--- src/rtl/pb_ctrl_pkg.sv ---
// pb_ctrl_pkg: shared FSM encoding, status-word field map and count width
//   for pushbutton_control_decoder and btn_debounce.
package pb_ctrl_pkg;
    typedef enum logic [1:0] {
        IDLE      = 2'd0,
        PRESSED   = 2'd1,
        LONG_HELD = 2'd2
    } pb_state_e;

    localparam int COUNT_W       = 8;

    localparam int ST_STABLE_LSB = 0;
    localparam int ST_STABLE_MSB = 1;
    localparam int ST_HELD_LSB   = 2;
    localparam int ST_HELD_MSB   = 3;
    localparam int ST_RSVD_LSB   = 4;
    localparam int ST_RSVD_MSB   = 7;
    localparam int ST_SHORT0_LSB = 8;
    localparam int ST_SHORT0_MSB = 15;
    localparam int ST_SHORT1_LSB = 16;
    localparam int ST_SHORT1_MSB = 23;
    localparam int ST_LONG_LSB   = 24;
    localparam int ST_LONG_MSB   = 31;
endpackage

--- src/rtl/btn_debounce.sv ---
// btn_debounce: polarity fix, 2-FF synchronizer and debounce filter for one button.
//   clk, rstn : fabric clock, synchronous active-low reset
//   raw       : asynchronous button pin
//   stable    : debounced active-high level
module btn_debounce
    import pb_ctrl_pkg::*;
#(
    parameter int DEBOUNCE_CYCLES = 840000,
    parameter bit ACTIVE_LOW      = 1'b0
) (
    input  logic clk,
    input  logic rstn,
    input  logic raw,
    output logic stable
);
    localparam int CW = $clog2(DEBOUNCE_CYCLES + 1);
    localparam logic [CW-1:0] CNT_LAST = CW'(DEBOUNCE_CYCLES - 1);

    logic meta, sync;
    logic [CW-1:0] cnt;

    // stable flips on the DEBOUNCE_CYCLES-th consecutive sample that disagrees with it
    always_ff @(posedge clk) begin
        if (!rstn) begin
            meta   <= 1'b0;
            sync   <= 1'b0;
            cnt    <= '0;
            stable <= 1'b0;
        end else begin
            meta <= raw ^ ACTIVE_LOW;
            sync <= meta;
            if (sync == stable) begin
                cnt <= '0;
            end else if (cnt == CNT_LAST) begin
                cnt    <= '0;
                stable <= ~stable;
            end else begin
                cnt <= cnt + 1'b1;
            end
        end
    end
endmodule

--- src/rtl/pushbutton_control_decoder.sv ---
// pushbutton_control_decoder: debounced button press classification into control requests and a PS status word.
//   clk, rstn           : 84 MHz fabric clock, synchronous active-low reset
//   btn_raw             : asynchronous button pins
//   transmission_active : generator running flag, selects stop vs start
//   short_press         : one-cycle pulse per button on release of a short press
//   long_press          : one-cycle pulse per button when the long threshold is reached
//   ctrl_start/stop/reset : one-cycle generator requests from button 0
//   btn_status          : {long cnt, btn1 short cnt, btn0 short cnt, 4'b0, long-held flags, stable levels}
module pushbutton_control_decoder
    import pb_ctrl_pkg::*;
#(
    parameter int NUM_BUTTONS       = 2,
    parameter int DEBOUNCE_CYCLES   = 840000,
    parameter int LONG_PRESS_CYCLES = 168000000,
    parameter bit BTN_ACTIVE_LOW    = 1'b0
) (
    input  logic                   clk,
    input  logic                   rstn,
    input  logic [NUM_BUTTONS-1:0] btn_raw,
    input  logic                   transmission_active,
    output logic [NUM_BUTTONS-1:0] short_press,
    output logic [NUM_BUTTONS-1:0] long_press,
    output logic                   ctrl_start,
    output logic                   ctrl_stop,
    output logic                   ctrl_reset,
    output logic [31:0]            btn_status
);
    localparam int HW = $clog2(LONG_PRESS_CYCLES + 1);
    // long fires on the cycle the hold counter would become LONG_PRESS_CYCLES-1
    localparam logic [HW-1:0] HOLD_LAST = HW'(LONG_PRESS_CYCLES - 2);

    logic [NUM_BUTTONS-1:0] stable, held, short_evt, long_evt;
    logic [1:0] stable_w, held_w, short_w, long_w;
    logic [COUNT_W-1:0] short0_cnt, short1_cnt, long_cnt;
    logic [31:0] status_next;

    for (genvar i = 0; i < NUM_BUTTONS; i++) begin : g_btn
        pb_state_e state;
        logic [HW-1:0] hold;

        btn_debounce #(
            .DEBOUNCE_CYCLES(DEBOUNCE_CYCLES),
            .ACTIVE_LOW     (BTN_ACTIVE_LOW)
        ) u_db (
            .clk   (clk),
            .rstn  (rstn),
            .raw   (btn_raw[i]),
            .stable(stable[i])
        );

        assign short_evt[i] = (state == PRESSED) && !stable[i];
        assign long_evt[i]  = (state == PRESSED) && stable[i] && (hold == HOLD_LAST);
        assign held[i]      = (state == LONG_HELD);

        always_ff @(posedge clk) begin
            if (!rstn) begin
                state <= IDLE;
                hold  <= '0;
            end else begin
                case (state)
                    IDLE: if (stable[i]) begin
                        state <= PRESSED;
                        hold  <= '0;
                    end
                    PRESSED: if (short_evt[i]) state <= IDLE;
                        else if (long_evt[i]) state <= LONG_HELD;
                        else hold <= hold + 1'b1;
                    LONG_HELD: if (!stable[i]) state <= IDLE;
                    default: state <= IDLE;
                endcase
            end
        end
    end

    // pad to two buttons so absent buttons read 0
    assign stable_w = 2'(stable);
    assign held_w   = 2'(held);
    assign short_w  = 2'(short_evt);
    assign long_w   = 2'(long_evt);

    always_comb begin
        status_next = '0;
        status_next[ST_STABLE_MSB:ST_STABLE_LSB] = stable_w;
        status_next[ST_HELD_MSB:ST_HELD_LSB]     = held_w;
        status_next[ST_RSVD_MSB:ST_RSVD_LSB]     = '0;
        status_next[ST_SHORT0_MSB:ST_SHORT0_LSB] = short0_cnt;
        status_next[ST_SHORT1_MSB:ST_SHORT1_LSB] = short1_cnt;
        status_next[ST_LONG_MSB:ST_LONG_LSB]     = long_cnt;
    end

    always_ff @(posedge clk) begin
        if (!rstn) begin
            short_press <= '0;
            long_press  <= '0;
            ctrl_start  <= 1'b0;
            ctrl_stop   <= 1'b0;
            ctrl_reset  <= 1'b0;
            short0_cnt  <= '0;
            short1_cnt  <= '0;
            long_cnt    <= '0;
            btn_status  <= '0;
        end else begin
            short_press <= short_evt;
            long_press  <= long_evt;
            ctrl_start  <= short_w[0] & ~transmission_active;
            ctrl_stop   <= short_w[0] & transmission_active;
            ctrl_reset  <= long_w[0];
            short0_cnt  <= short0_cnt + COUNT_W'(short_w[0]);
            short1_cnt  <= short1_cnt + COUNT_W'(short_w[1]);
            long_cnt    <= long_cnt + COUNT_W'(long_w[0]) + COUNT_W'(long_w[1]);
            btn_status  <= status_next;
        end
    end
endmodule

--- config.mk ---
export PLATFORM = ihp-sg13g2
export DESIGN_NAME = pushbutton_control_decoder
export DESIGN_NICKNAME = d
export VERILOG_FILES = /design/src/rtl/pb_ctrl_pkg.sv /design/src/rtl/btn_debounce.sv /design/src/rtl/pushbutton_control_decoder.sv
export SDC_FILE = /design/constraint.sdc
export NUM_CORES = 1
export LEC_CHECK = 0
export BUFFER_PORTS_ARGS = -buffer_cell sg13g2_buf_2
export CAP_MARGIN = 20
export CORE_UTILIZATION = 55
export DETAILED_ROUTE_END_ITERATION = 8
export GPL_ROUTABILITY_DRIVEN = 0
export PLACE_DENSITY = 0.85
export SYNTH_ARGS = -nofsm -noshare
export SYNTH_HDL_FRONTEND = slang
export SYNTH_SLANG_ARGS = --single-unit
--- constraint.sdc ---
create_clock -name clk -period 2.15 [get_ports clk]
set_input_delay 0.43 -clock clk [delete_from_list [all_inputs] [get_ports clk]]
set_output_delay 0.43 -clock clk [all_outputs]
set_load 0.01 [all_outputs]
==> out/qor.yml, run 1 <==
post_cts_resized: 0
synth_area_mm2: 0.0142
nWellTaps: 0
grt_most_used_layer: "Metal2"
worstSkewPairLatency_ns: 0.37
grt_util_metal2_pct: 21.2
rows: 42
pin_count: 44
track_usage_pct: 7.70
antenna_found_initial: 0
first_pass_iters: 4
cts_buffers: 49
postCtsHoldBufs: 0
fin_util_pct: 66.8
wl_per_cell_um: 21.4
finalClockSkew_ns: 0.00670
whs_ns: 0.183
synth_seq_area_share_pct: 56.6
hold_path_class: "primary input to register"
arrival_ns: 2.02
setup-violations-final: 0
core_area_mm2: 0.0255
n_antenna_cell: 0
fin_crit_sh_pct: 82.2
ys_seq_elements: 164
syn2layout_area_growth_pct: 19.7
tns_ns: 0
h-tree-depth: 5
fmax_mhz: 566
ant_nets: 0
layoutNonFillerInstCount: 1004
dp_cells: 951
die_area_mm2: 0.0383
endpoint_kind: "register"
cts_sinks: 164
use_metal3_pct: 10.8
dp_hpwl_um: 15400
critPathLaunchType: "register"
grt_max_degree: 17
cts.clk_slew.worst_paths_ns: 0.03
drt-initial-drc-count: 229
violations: "max-fanout violations"
drt_wl_total_um: 21500
nNetsFinal: 1007
placed_cell_area_mm2: 0.0155
required_ns: 2.40
ys_types: 38
synthCells: 758
crit_fanout: 8
p_per_area_mw_per_mm2: 436
relSlewSlack_pct: 82.8
cap_violations: 0
viasPerCell: 5.48
final_cell_area_mm2: 0.0170
synth_top_area_share_pct: 56.6
grt_overflow: 0
netlist_top_cells_area: "dfrbpq_1 (57%), xor2_1 (5.9%), nor2_1 (5.9%)"
first_global_vias: 5671
final_layout_size_suffix_gt1_share_pct: 12.7
outcome: "finished, violations left"
synth_common_cells: "dfrbpq_1 (164), nor2_1 (115), xor2_1 (58), nand2_1 (46), xnor2_1 (44)"
die_height_um: 196
ys_warn_count: 1
grt_pass1_wl_um: 35300
yosysMostFrequentCell: "dfrbpq_1"
vias: 5499
drcViolationCount: 0
power_leakage_nw: 626
syn_avg_cell_area_um2: 18.7
rsz0062_at_grt: "false"
clk_path_buf_depth: 3
drv_fanout: 1
critPathKind: "register to register"
initial_core_util_pct: 55.8
ir_drop_uv: 4300
use_metal4_pct: 0.0463
worst_pin_slew_ns: 0.432
die_w_um: 196
cts_tree: "built"
root_buffer: "buf_8"
hold_viol_final: 0
drv_slew: 0
portBuffers: 39
yosysTopAreaCell: "dfrbpq_1"
synth-main-ff-cell: "dfrbpq_1"
cts_setup_buffers: 0
min_period_ns: 1.77
==> final timing paths <==
check / from / to / slack, ns / cells past startpoint
hold reg to reg: g_btn[1].u_db.meta$_SDFF_PN0_ / g_btn[1].u_db.sync$_SDFF_PN0_ / 0.26 / 1
hold / removal: transmission_active / ctrl_start$_SDFF_PN0_ / 0.18 / 2
setup / recovery: g_btn[1].hold[11]$_SDFFE_PN0P_ / long_cnt[0]$_SDFF_PN0_ / 0.38 / 7
setup reg to reg: g_btn[1].hold[11]$_SDFFE_PN0P_ / long_cnt[0]$_SDFF_PN0_ / 0.38 / 7
==> power by group <==
part | switching [mW] | internal, mW
Combinational | 0.0671 | 0.0109
Sequential | 0.00195 | 4.14
Clock | 0.980 | 2.21
Total | 1.05 | 6.36
==> per-stage QoR <==
| step | total power, mW | setup WS, ns |
|---|---|---|
| 2_1_floorplan | 4.24 | 0.774 |
| 3_3_place_gp | 4.24 | 0.531 |
| 3_5_place_dp | 4.25 | 0.453 |
| 4_1_cts | 7.45 | 0.427 |
| 5_1_grt | 7.60 | 0.276 |
| 6_report | 7.41 | 0.383 |
==> layout make-up <==
cell class / instances / area (um2)
clock buffer: 49 / 1500
clock inverter: 4 / 21.8
fill: 1186 / 8460
inverter: 22 / 123
multi-input combinational: 528 / 5520
sequential: 164 / 8030
tie: 168 / 1220
timing repair buffer: 69 / 572
==> layout by cell type, fill, tap and decap left out, types with 5 or more instances in the layout <==
cell	count
dfrbpq_1	164
tiehi	164
nor2_1	115
xor2_1	58
nand2_1	46
xnor2_1	44
nand3_1	43
and2_1	39
buf_2	39
buf_8	33
nand4_1	32
buf_1	30
inv_1	24
nor2_2	19
nor3_1	16
buf_16	16
a21oi_1	15
nor4_1	14
o21ai_1	12
nor2b_1	10
and4_1	9
nor4_2	8
and3_1	6
mux2_1	6
or2_1	5
or3_1	5
a21oi_2	5
==> metal layers <==
metal	routed length, um	vias up
Metal2	12700	2400
Metal5	0	-
Metal1	-	2991
Metal3	8290	108
Metal4	537	0
==> sequential cells by signal, indices dropped and copies added, names as in the netlist, 2 cells and up <==
name	flops
short1_cnt	8
short_press	2
g_btn.u_db.cnt	40
g_btn.u_db.sync	2
btn_status	28
g_btn.hold	56
g_btn.u_db.stable	2
g_btn.state	4
short0_cnt	8
long_cnt	8
long_press	2
g_btn.u_db.meta	2
==> kinds of logic (layout without fill, tap and decap cells) <==
group                     count (synthesis)  after routing  share of synthesized area (%)
muxes                                     6              6                          0.767
and+or+nand+nor                         382            382                           24.9
AOI/OAI and AO/OA                        38             38                           2.76
other                                     2            168                          0.102
DFF                                     164            164                           56.6
buffers and inverters                    64            144                           4.41
xor gates and xnor gates                102            102                           10.4
==> critical path, stage by stage, from the launching register on <==
cell	delay, ns
dfrbpq_1	0.23
and4_1	0.20
nand4_1	0.34
buf_1	0.21
nor3_2	0.23
and2_1	0.16
xnor2_1	0.10
mux2_1	0.18
(Power assumes the default switching activity.)
==> run 2, diff against run 1 <==
Settings changed: ABC_AREA set to 1.
Clock period 2.15 ns to 1.8 ns, I/O delays scaled along.
==> run 2 against run 1 <==
  * The flow finishes with violations (max-fanout violations, negative setup slack)
  * Hold slack got worse by 0.069 ns
  * First-iteration DRC count increased by 31%
  * Power increased by 20%
  * Routed wire length increased by 0.21%
  * Sequential power increased by 19%
==> out/qor.yml, run 2 <==
root_buffer: "buf_8"
die_area_mm2: 0.0365  # -4.7%
yosysTopAreaCell: "dfrbpq_1"
cts_tree: "built"
outcome: "finished, violations left"
largest_register_ffs: 56  # unchanged
p_int_mw: 7.59  # +19%
p_switching_mw: 1.27  # +21%
synth_seq_area_share_pct: 60.0  # +3.5 points
required_ns: 2.04  # -0.36 ns
top_regs: "g_btn.hold: 56 flops, g_btn.u_db.cnt: 40 flops, btn_status: 28 flops"
setup-violations-final: 3  # +3
syn_avg_cell_area_um2: 15.9  # -15%
grt_overflow: 0  # unchanged
viasPerCell: 5.17  # -5.6%
wl_metal3_um: 8310  # +0.23%
final_layout_size_suffix_gt1_share_pct: 12.5  # -0.22 points
drv_slew: 0  # unchanged
crit_fanout: 4  # -4
critPathKind: "register to register"
dp_hpwl_um: 14800  # -3.8%
ir_drop_uv: 4300  # +0.18%
ys_types: 28  # -26%
fin_crit_sh_pct: 104  # +22 points
hold_path_class: "primary input to register"
core_area_mm2: 0.0235  # -7.6%
p_seq_share_pct: 55.8  # about the same
yosysMostFrequentCell: "dfrbpq_1"
p_total_mw: 8.87  # +20%
power_leakage_nw: 511  # -18%
wl_metal2_um: 12500  # -1.7%
first_pass_iters: 4  # unchanged
ys_seq_elements: 164  # unchanged
drt_wl_total_um: 21500  # +0.21%
cts_sinks: 164  # unchanged
synth-main-ff-cell: "dfrbpq_1"
switching_share_pct: 14.3  # +0.16 points
netlist_top_cells_area: "dfrbpq_1 (60%), nor2_1 (7.5%), nor3_1 (6.7%)"
synth_common_cells: "dfrbpq_1 (164), inv_1 (148), nor2_1 (138), nand2_1 (103), nor3_1 (99)"
antenna_found_initial: 0  # unchanged
h-tree-depth: 5  # unchanged
cts_buffers: 49  # unchanged
nWellTaps: 0  # unchanged
endpoint_kind: "register"
track_usage_pct: 7.80  # +0.098 points
regMostFlops: "g_btn.hold"
synthCells: 841  # +11%
layout_commonest_cell: "tiehi"
drt-initial-drc-count: 301  # +31%
p_per_area_mw_per_mm2: 520  # +19%
portBuffers: 39  # unchanged
finalClockSkew_ns: 0.00709  # +0.000384 ns
drv_fanout: 1  # unchanged
rsz0062_at_grt: "true"
cts.clk_slew.worst_paths_ns: 0.03  # about the same
initial_core_util_pct: 56.9  # +1.1 points
arrival_ns: 2.11  # +0.09 ns
clkPwrFrac_pct: 43.2  # about the same
min_period_ns: 1.87  # +0.102 ns
worst_pin_slew_ns: 0.235  # -0.197 ns
fin_ws_ns: -0.0697  # -0.452 ns
power_frac_comb_pct: 1.0  # about the same
violations: "max-fanout violations, negative setup slack"
ys_warn_count: 1  # unchanged
grt_pass1_wl_um: 33700  # -4.6%
hold_viol_final: 0  # unchanged
n_antenna_cell: 0  # unchanged
syn2layout_area_growth_pct: 27.4
fin_util_pct: 72.5  # +5.7 points
pin_count: 44  # unchanged
postCtsHoldBufs: 0  # unchanged
final_cell_mix: "tiehi (164), dfrbpq_1 (161), inv_1 (150), nor2_1 (129), nand2_1 (98)"
relSlewSlack_pct: 90.6  # +7.9 points
rows: 40  # -4.8%
whs_ns: 0.114  # -0.0695 ns
ant_nets: 0  # unchanged
die_w_um: 191  # -2.4%
wl_per_cell_um: 18.6  # -13%
cap_violations: 0  # unchanged
vias: 5981  # +8.8%
critPathLaunchType: "register"
fmax_mhz: 535  # -5.5%
drcViolationCount: 0  # unchanged
grt_max_degree: 17  # unchanged
nNetsFinal: 1160  # +15%
synth_top_area_share_pct: 60.0  # +3.5 points
clk_path_buf_depth: 3  # unchanged
worstSkewPairLatency_ns: 0.37  # about the same
die_height_um: 191  # -2.4%
synth_area_mm2: 0.0134  # -5.8%
first_global_vias: 5698  # +0.48%
wl_metal4_um: 773  # +44%
run 2: cell count changes in the layout (fill, tap and decap cells not counted), sizes merged, moves of 10 or more:
cell / previous run / this run
and2: 39 / 10
and4: 10 / 0
buf: 118 / 167
inv: 26 / 152
nand2: 46 / 107
nand3: 43 / 29
nand4: 32 / 10
nor2b: 12 / 22
nor3: 19 / 108
nor4: 22 / 7
xnor2: 44 / 2
xor2: 58 / 0
run 2: power groups by stage:
stage / Clock (mW) / Sequential, mW / Combinational (mW)
after global placement: 0 / 4.99 / 0.0820
after detailed placement: 0 / 4.99 / 0.0829
after floorplan: 0 / 4.98 / 0.0660
final: 3.83 / 4.94 / 0.0920
after CTS: 3.87 / 4.94 / 0.0838
after global routing: 4.03 / 4.94 / 0.107
run 2: final cells by class:
| class | count | area, um2 |
|---|---|---|
| fillers | 1013 | 6460 |
| clock inverters | 4 | 21.8 |
| clock buffers | 49 | 1500 |
| tie cells | 168 | 1220 |
| multi-input cells | 506 | 4530 |
| inverters | 148 | 809 |
| repair buffers | 118 | 933 |
| flip-flops and latches | 164 | 8040 |
run 2: final timing paths:
check                           depth (start not counted)                             from  slack (ns)                         endpoint
worst max register to register                         20  g_btn[1].u_db.cnt[0]$_SDFF_PP0_       -0.07  g_btn[1].u_db.cnt[8]$_SDFF_PP0_
worst min-delay path                                    2              transmission_active        0.11            ctrl_start$_SDFF_PN0_
worst min register to register                          1   g_btn[1].state[0]$_SDFFE_PN0P_        0.26         btn_status[3]$_SDFF_PN0_
worst max-delay path                                   20  g_btn[1].u_db.cnt[0]$_SDFF_PP0_       -0.07  g_btn[1].u_db.cnt[8]$_SDFF_PP0_
run 2: critical path, cell delays in order (launching register included):
cell      delay (ns)
dfrbpq_2        0.19
nand2_2         0.06
nor3_2          0.15
nand4_1         0.12
buf_2           0.11
buf_1           0.07
buf_1           0.07
buf_1           0.07
buf_1           0.07
buf_1           0.07
buf_1           0.07
buf_1           0.07
buf_1           0.07
buf_1           0.07
buf_1           0.07
buf_1           0.06
buf_1           0.07
buf_2           0.09
nor2_2          0.07
nor2_1          0.04
nor3_1          0.08
run 2: per-stage QoR:
stage	area (um2)	std cells	setup slack, ns	setup TNS [ns]
after floorplan	14600	1007	0.268	0
after global placement	15000	1059	0.0769	0
after detailed placement	15000	1059	0.0225	0
after CTS	16600	1113	0.0155	0
after global routing	17100	1157	-0.207	-1.28
final	17100	1157	-0.0697	-0.110
run 2: per-layer routing:
layer	GRT usage (%)	up-vias	share of wire, %
Metal1	-	3256	-
Metal2	21.0	2567	58
Metal3	11.3	156	39
Metal4	0.0611	2	3.6
Metal5	0	-	0.037
run 2: cell families after synthesis:
logic type	synth area share (%)
buf+inv	7.19
simple gates	27.9
compound gates	4.49
flops	60.0
other cells	0.108
xor+xnor	0.217
run 2: repair_timing:
action                                  in CTS  in global routing
endpoints found under the setup margin       3                 23
pin swaps                                    1                 27
setup buffers                                1                 44
resized for setup                            1                 34
endpoints found under the hold margin        0                  0
cloned                                       0                  0
==> run 3, diff against run 2 <==
Settings changed: GPL_TIMING_DRIVEN set to 0.
==> run 3 against run 2 <==
  * The run ends with max-fanout violations unresolved
  * Hold slack worse by 0.0074 ns
  * Clock power about the same
  * Clock skew increased by 0.0031 ns
  * Worst setup slack improved by 0.12 ns
  * Die area did not move
  * Register-to-register slack gained 0.12 ns
  * Maximum frequency up 6.6%
  * Cell area fell by 0.37%
  * Non-clock buffer count decreased by 4
  * Sequential share of layout area is 0.19 points higher
  * First-iteration DRC count rose by 15%
  * Sequential power barely moved
==> out/qor.yml, run 3 (synthesis gave the netlist of run 2 again) <==
h-tree-depth: 5  # unchanged
cts_tree: "built"
crit_fanout: 4  # unchanged
violations: "max-fanout violations"
required_ns: 2.05  # about the same
root_buffer: "buf_8"
antenna_found_initial: 0  # unchanged
drv_fanout: 1  # unchanged
wl_per_cell_um: 18.9  # +1.5%
layout_commonest_cell: "tiehi"
grt_max_degree: 17  # unchanged
pin_count: 44  # unchanged
drt_wl_total_um: 21800  # +1.1%
fin_ws_ns: 0.0460  # +0.116 ns
drt-initial-drc-count: 346  # +15%
cts_sinks: 164  # unchanged
p_per_area_mw_per_mm2: 521  # +0.18%
first_pass_iters: 4  # unchanged
postCtsHoldBufs: 0  # unchanged
dp_cells: 1062  # +0.28%
worst_pin_slew_ns: 0.247  # +0.0129 ns
worstSkewPairLatency_ns: 0.37  # about the same
worstSetupStartpoint: "g_btn[1].u_db.cnt[0]$_SDFF_PP0_"
holdPathStages: 2  # unchanged
syn2layout_area_growth_pct: 27.0
viasPerCell: 5.16  # -0.22%
p_total_mw: 8.85  # -0.19%
fin_crit_sh_pct: 97.4  # -6.4 points
outcome: "finished, violations left"
whs_ns: 0.106  # -0.00736 ns
crit_end: "g_btn[1].u_db.cnt[19]$_SDFF_PP0_"
cts.clk_slew.worst_paths_ns: 0.03  # about the same
power_leakage_nw: 509  # -0.42%
setup-violations-final: 0  # -3
hold_path_class: "primary input to register"
arrival_ns: 2.00  # -0.11 ns
top_regs: "g_btn.hold: 56 flops, g_btn.u_db.cnt: 40 flops, btn_status: 28 flops"
cts_buffers: 49  # unchanged
grt_overflow: 0  # unchanged
regMostFlops: "g_btn.hold"
die_height_um: 191  # unchanged
die_area_mm2: 0.0365  # unchanged
dp_hpwl_um: 15000  # +1.2%
largest_register_ffs: 56  # unchanged
ir_drop_uv: 9330  # +120%
drcViolationCount: 0  # unchanged
track_usage_pct: 7.98  # +0.17 points
clk_path_buf_depth: 3  # unchanged
ant_nets: 0  # unchanged
fillerInstances: 1027  # +1.4%
min_period_ns: 1.75  # -0.116 ns
portBuffers: 38  # -2.6%
reg2reg_to: "g_btn[1].u_db.cnt[19]$_SDFF_PP0_"
rsz0062_at_grt: "true"
critPathLaunchType: "register"
layoutNonFillerInstCount: 1153  # -0.35%
endpoint_kind: "register"
die_w_um: 191  # unchanged
r2r_start: "g_btn[1].u_db.cnt[0]$_SDFF_PP0_"
grt_pass1_wl_um: 34300  # +1.9%
vias: 5947  # -0.57%
rows: 40  # unchanged
final_layout_size_suffix_gt1_share_pct: 12.1  # -0.39 points
pre_cts_ws_ns: -0.177  # -0.200 ns
cap_violations: 0  # unchanged
drv_slew: 0  # unchanged
relSlewSlack_pct: 90.1  # -0.51 points
hold_viol_final: 0  # unchanged
first_global_vias: 5739  # +0.72%
r2r_slack_ns: 0.05  # +0.12 ns
nWellTaps: 0  # unchanged
initial_core_util_pct: 56.9  # unchanged
fin_util_pct: 72.2  # -0.27 points
fmax_mhz: 570  # +6.6%
n_antenna_cell: 0  # unchanged
worstRegToRegCells: 11  # -45%
final_cell_mix: "tiehi (164), dfrbpq_1 (160), inv_1 (149), nor2_1 (131), nand2_1 (100)"
critPathKind: "register to register"
finalClockSkew_ns: 0.0102  # +0.00309 ns
nNetsFinal: 1156  # -0.34%
core_area_mm2: 0.0235  # unchanged
-- run 3: per-layer routing --
metal   up-vias  share of wire, %  wire length, um  global-route usage, %
Metal4        0               4.8             1050                 0.0489
Metal2     2511                57            12300                   21.4
Metal5        -                 0                0                      0
Metal3      181                39             8400                   11.5
Metal1     3255                 -                -                      -
-- run 3: through the flow --
| step | cell area [um2] | setup TNS (ns) |
|---|---|---|
| 2_1_floorplan | 14600 | 0 |
| 3_3_place_gp | 14900 | -0.166 |
| 3_5_place_dp | 15100 | -2.83 |
| 4_1_cts | 16600 | 0 |
| 5_1_grt | 17000 | -0.727 |
| 6_report | 17000 | 0 |
-- run 3: where the power goes --
group	total [mW]	internal [mW]	switching [mW]
Clock	3.80	2.64	1.16
Combinational	0.103	0.0160	0.0867
Sequential	4.95	4.94	0.00199
-- run 3: layout make-up --
class	count	area, um2	share of cell area [%]
tie	168	1220	7.18
inverter	148	811	4.77
clock buffer	49	1500	8.85
clock inverter	4	21.8	0.128
sequential	164	8040	47.3
timing repair buffer	93	782	4.60
multi-input combinational	506	4450	26.2
buffer	21	156	0.919
-- run 3: critical path, stage by stage (launching register included) --
cell      delay [ns]
dfrbpq_2        0.19
nand2_2         0.06
nor3_2          0.16
nand4_1         0.19
nor3_2          0.15
nand3_1         0.16
nor3_2          0.16
nand3_1         0.15
nor3_2          0.19
nand2_2         0.09
nand2b_2        0.03
nor2b_2         0.09
-- run 3: worst min-delay path by stage --
stage                              startpoint                       endpoint  slack (ns)
2_1_floorplan  g_btn[1].state[0]$_SDFFE_PN0P_       btn_status[3]$_SDFF_PN0_        0.24
3_3_place_gp    g_btn[0].u_db.meta$_SDFF_PN0_  g_btn[0].u_db.sync$_SDFF_PN0_        0.25
3_5_place_dp    g_btn[0].u_db.meta$_SDFF_PN0_  g_btn[0].u_db.sync$_SDFF_PN0_        0.26
4_1_cts                   transmission_active          ctrl_start$_SDFF_PN0_        0.08
5_1_grt                   transmission_active          ctrl_start$_SDFF_PN0_        0.07
6_report                  transmission_active          ctrl_start$_SDFF_PN0_        0.11
-- run 3: timing repair --
item	4_1_cts	5_1_grt
setup endpoints to repair	27	45
setup buffers	3	35
resized for setup	4	26
pin swaps	3	32
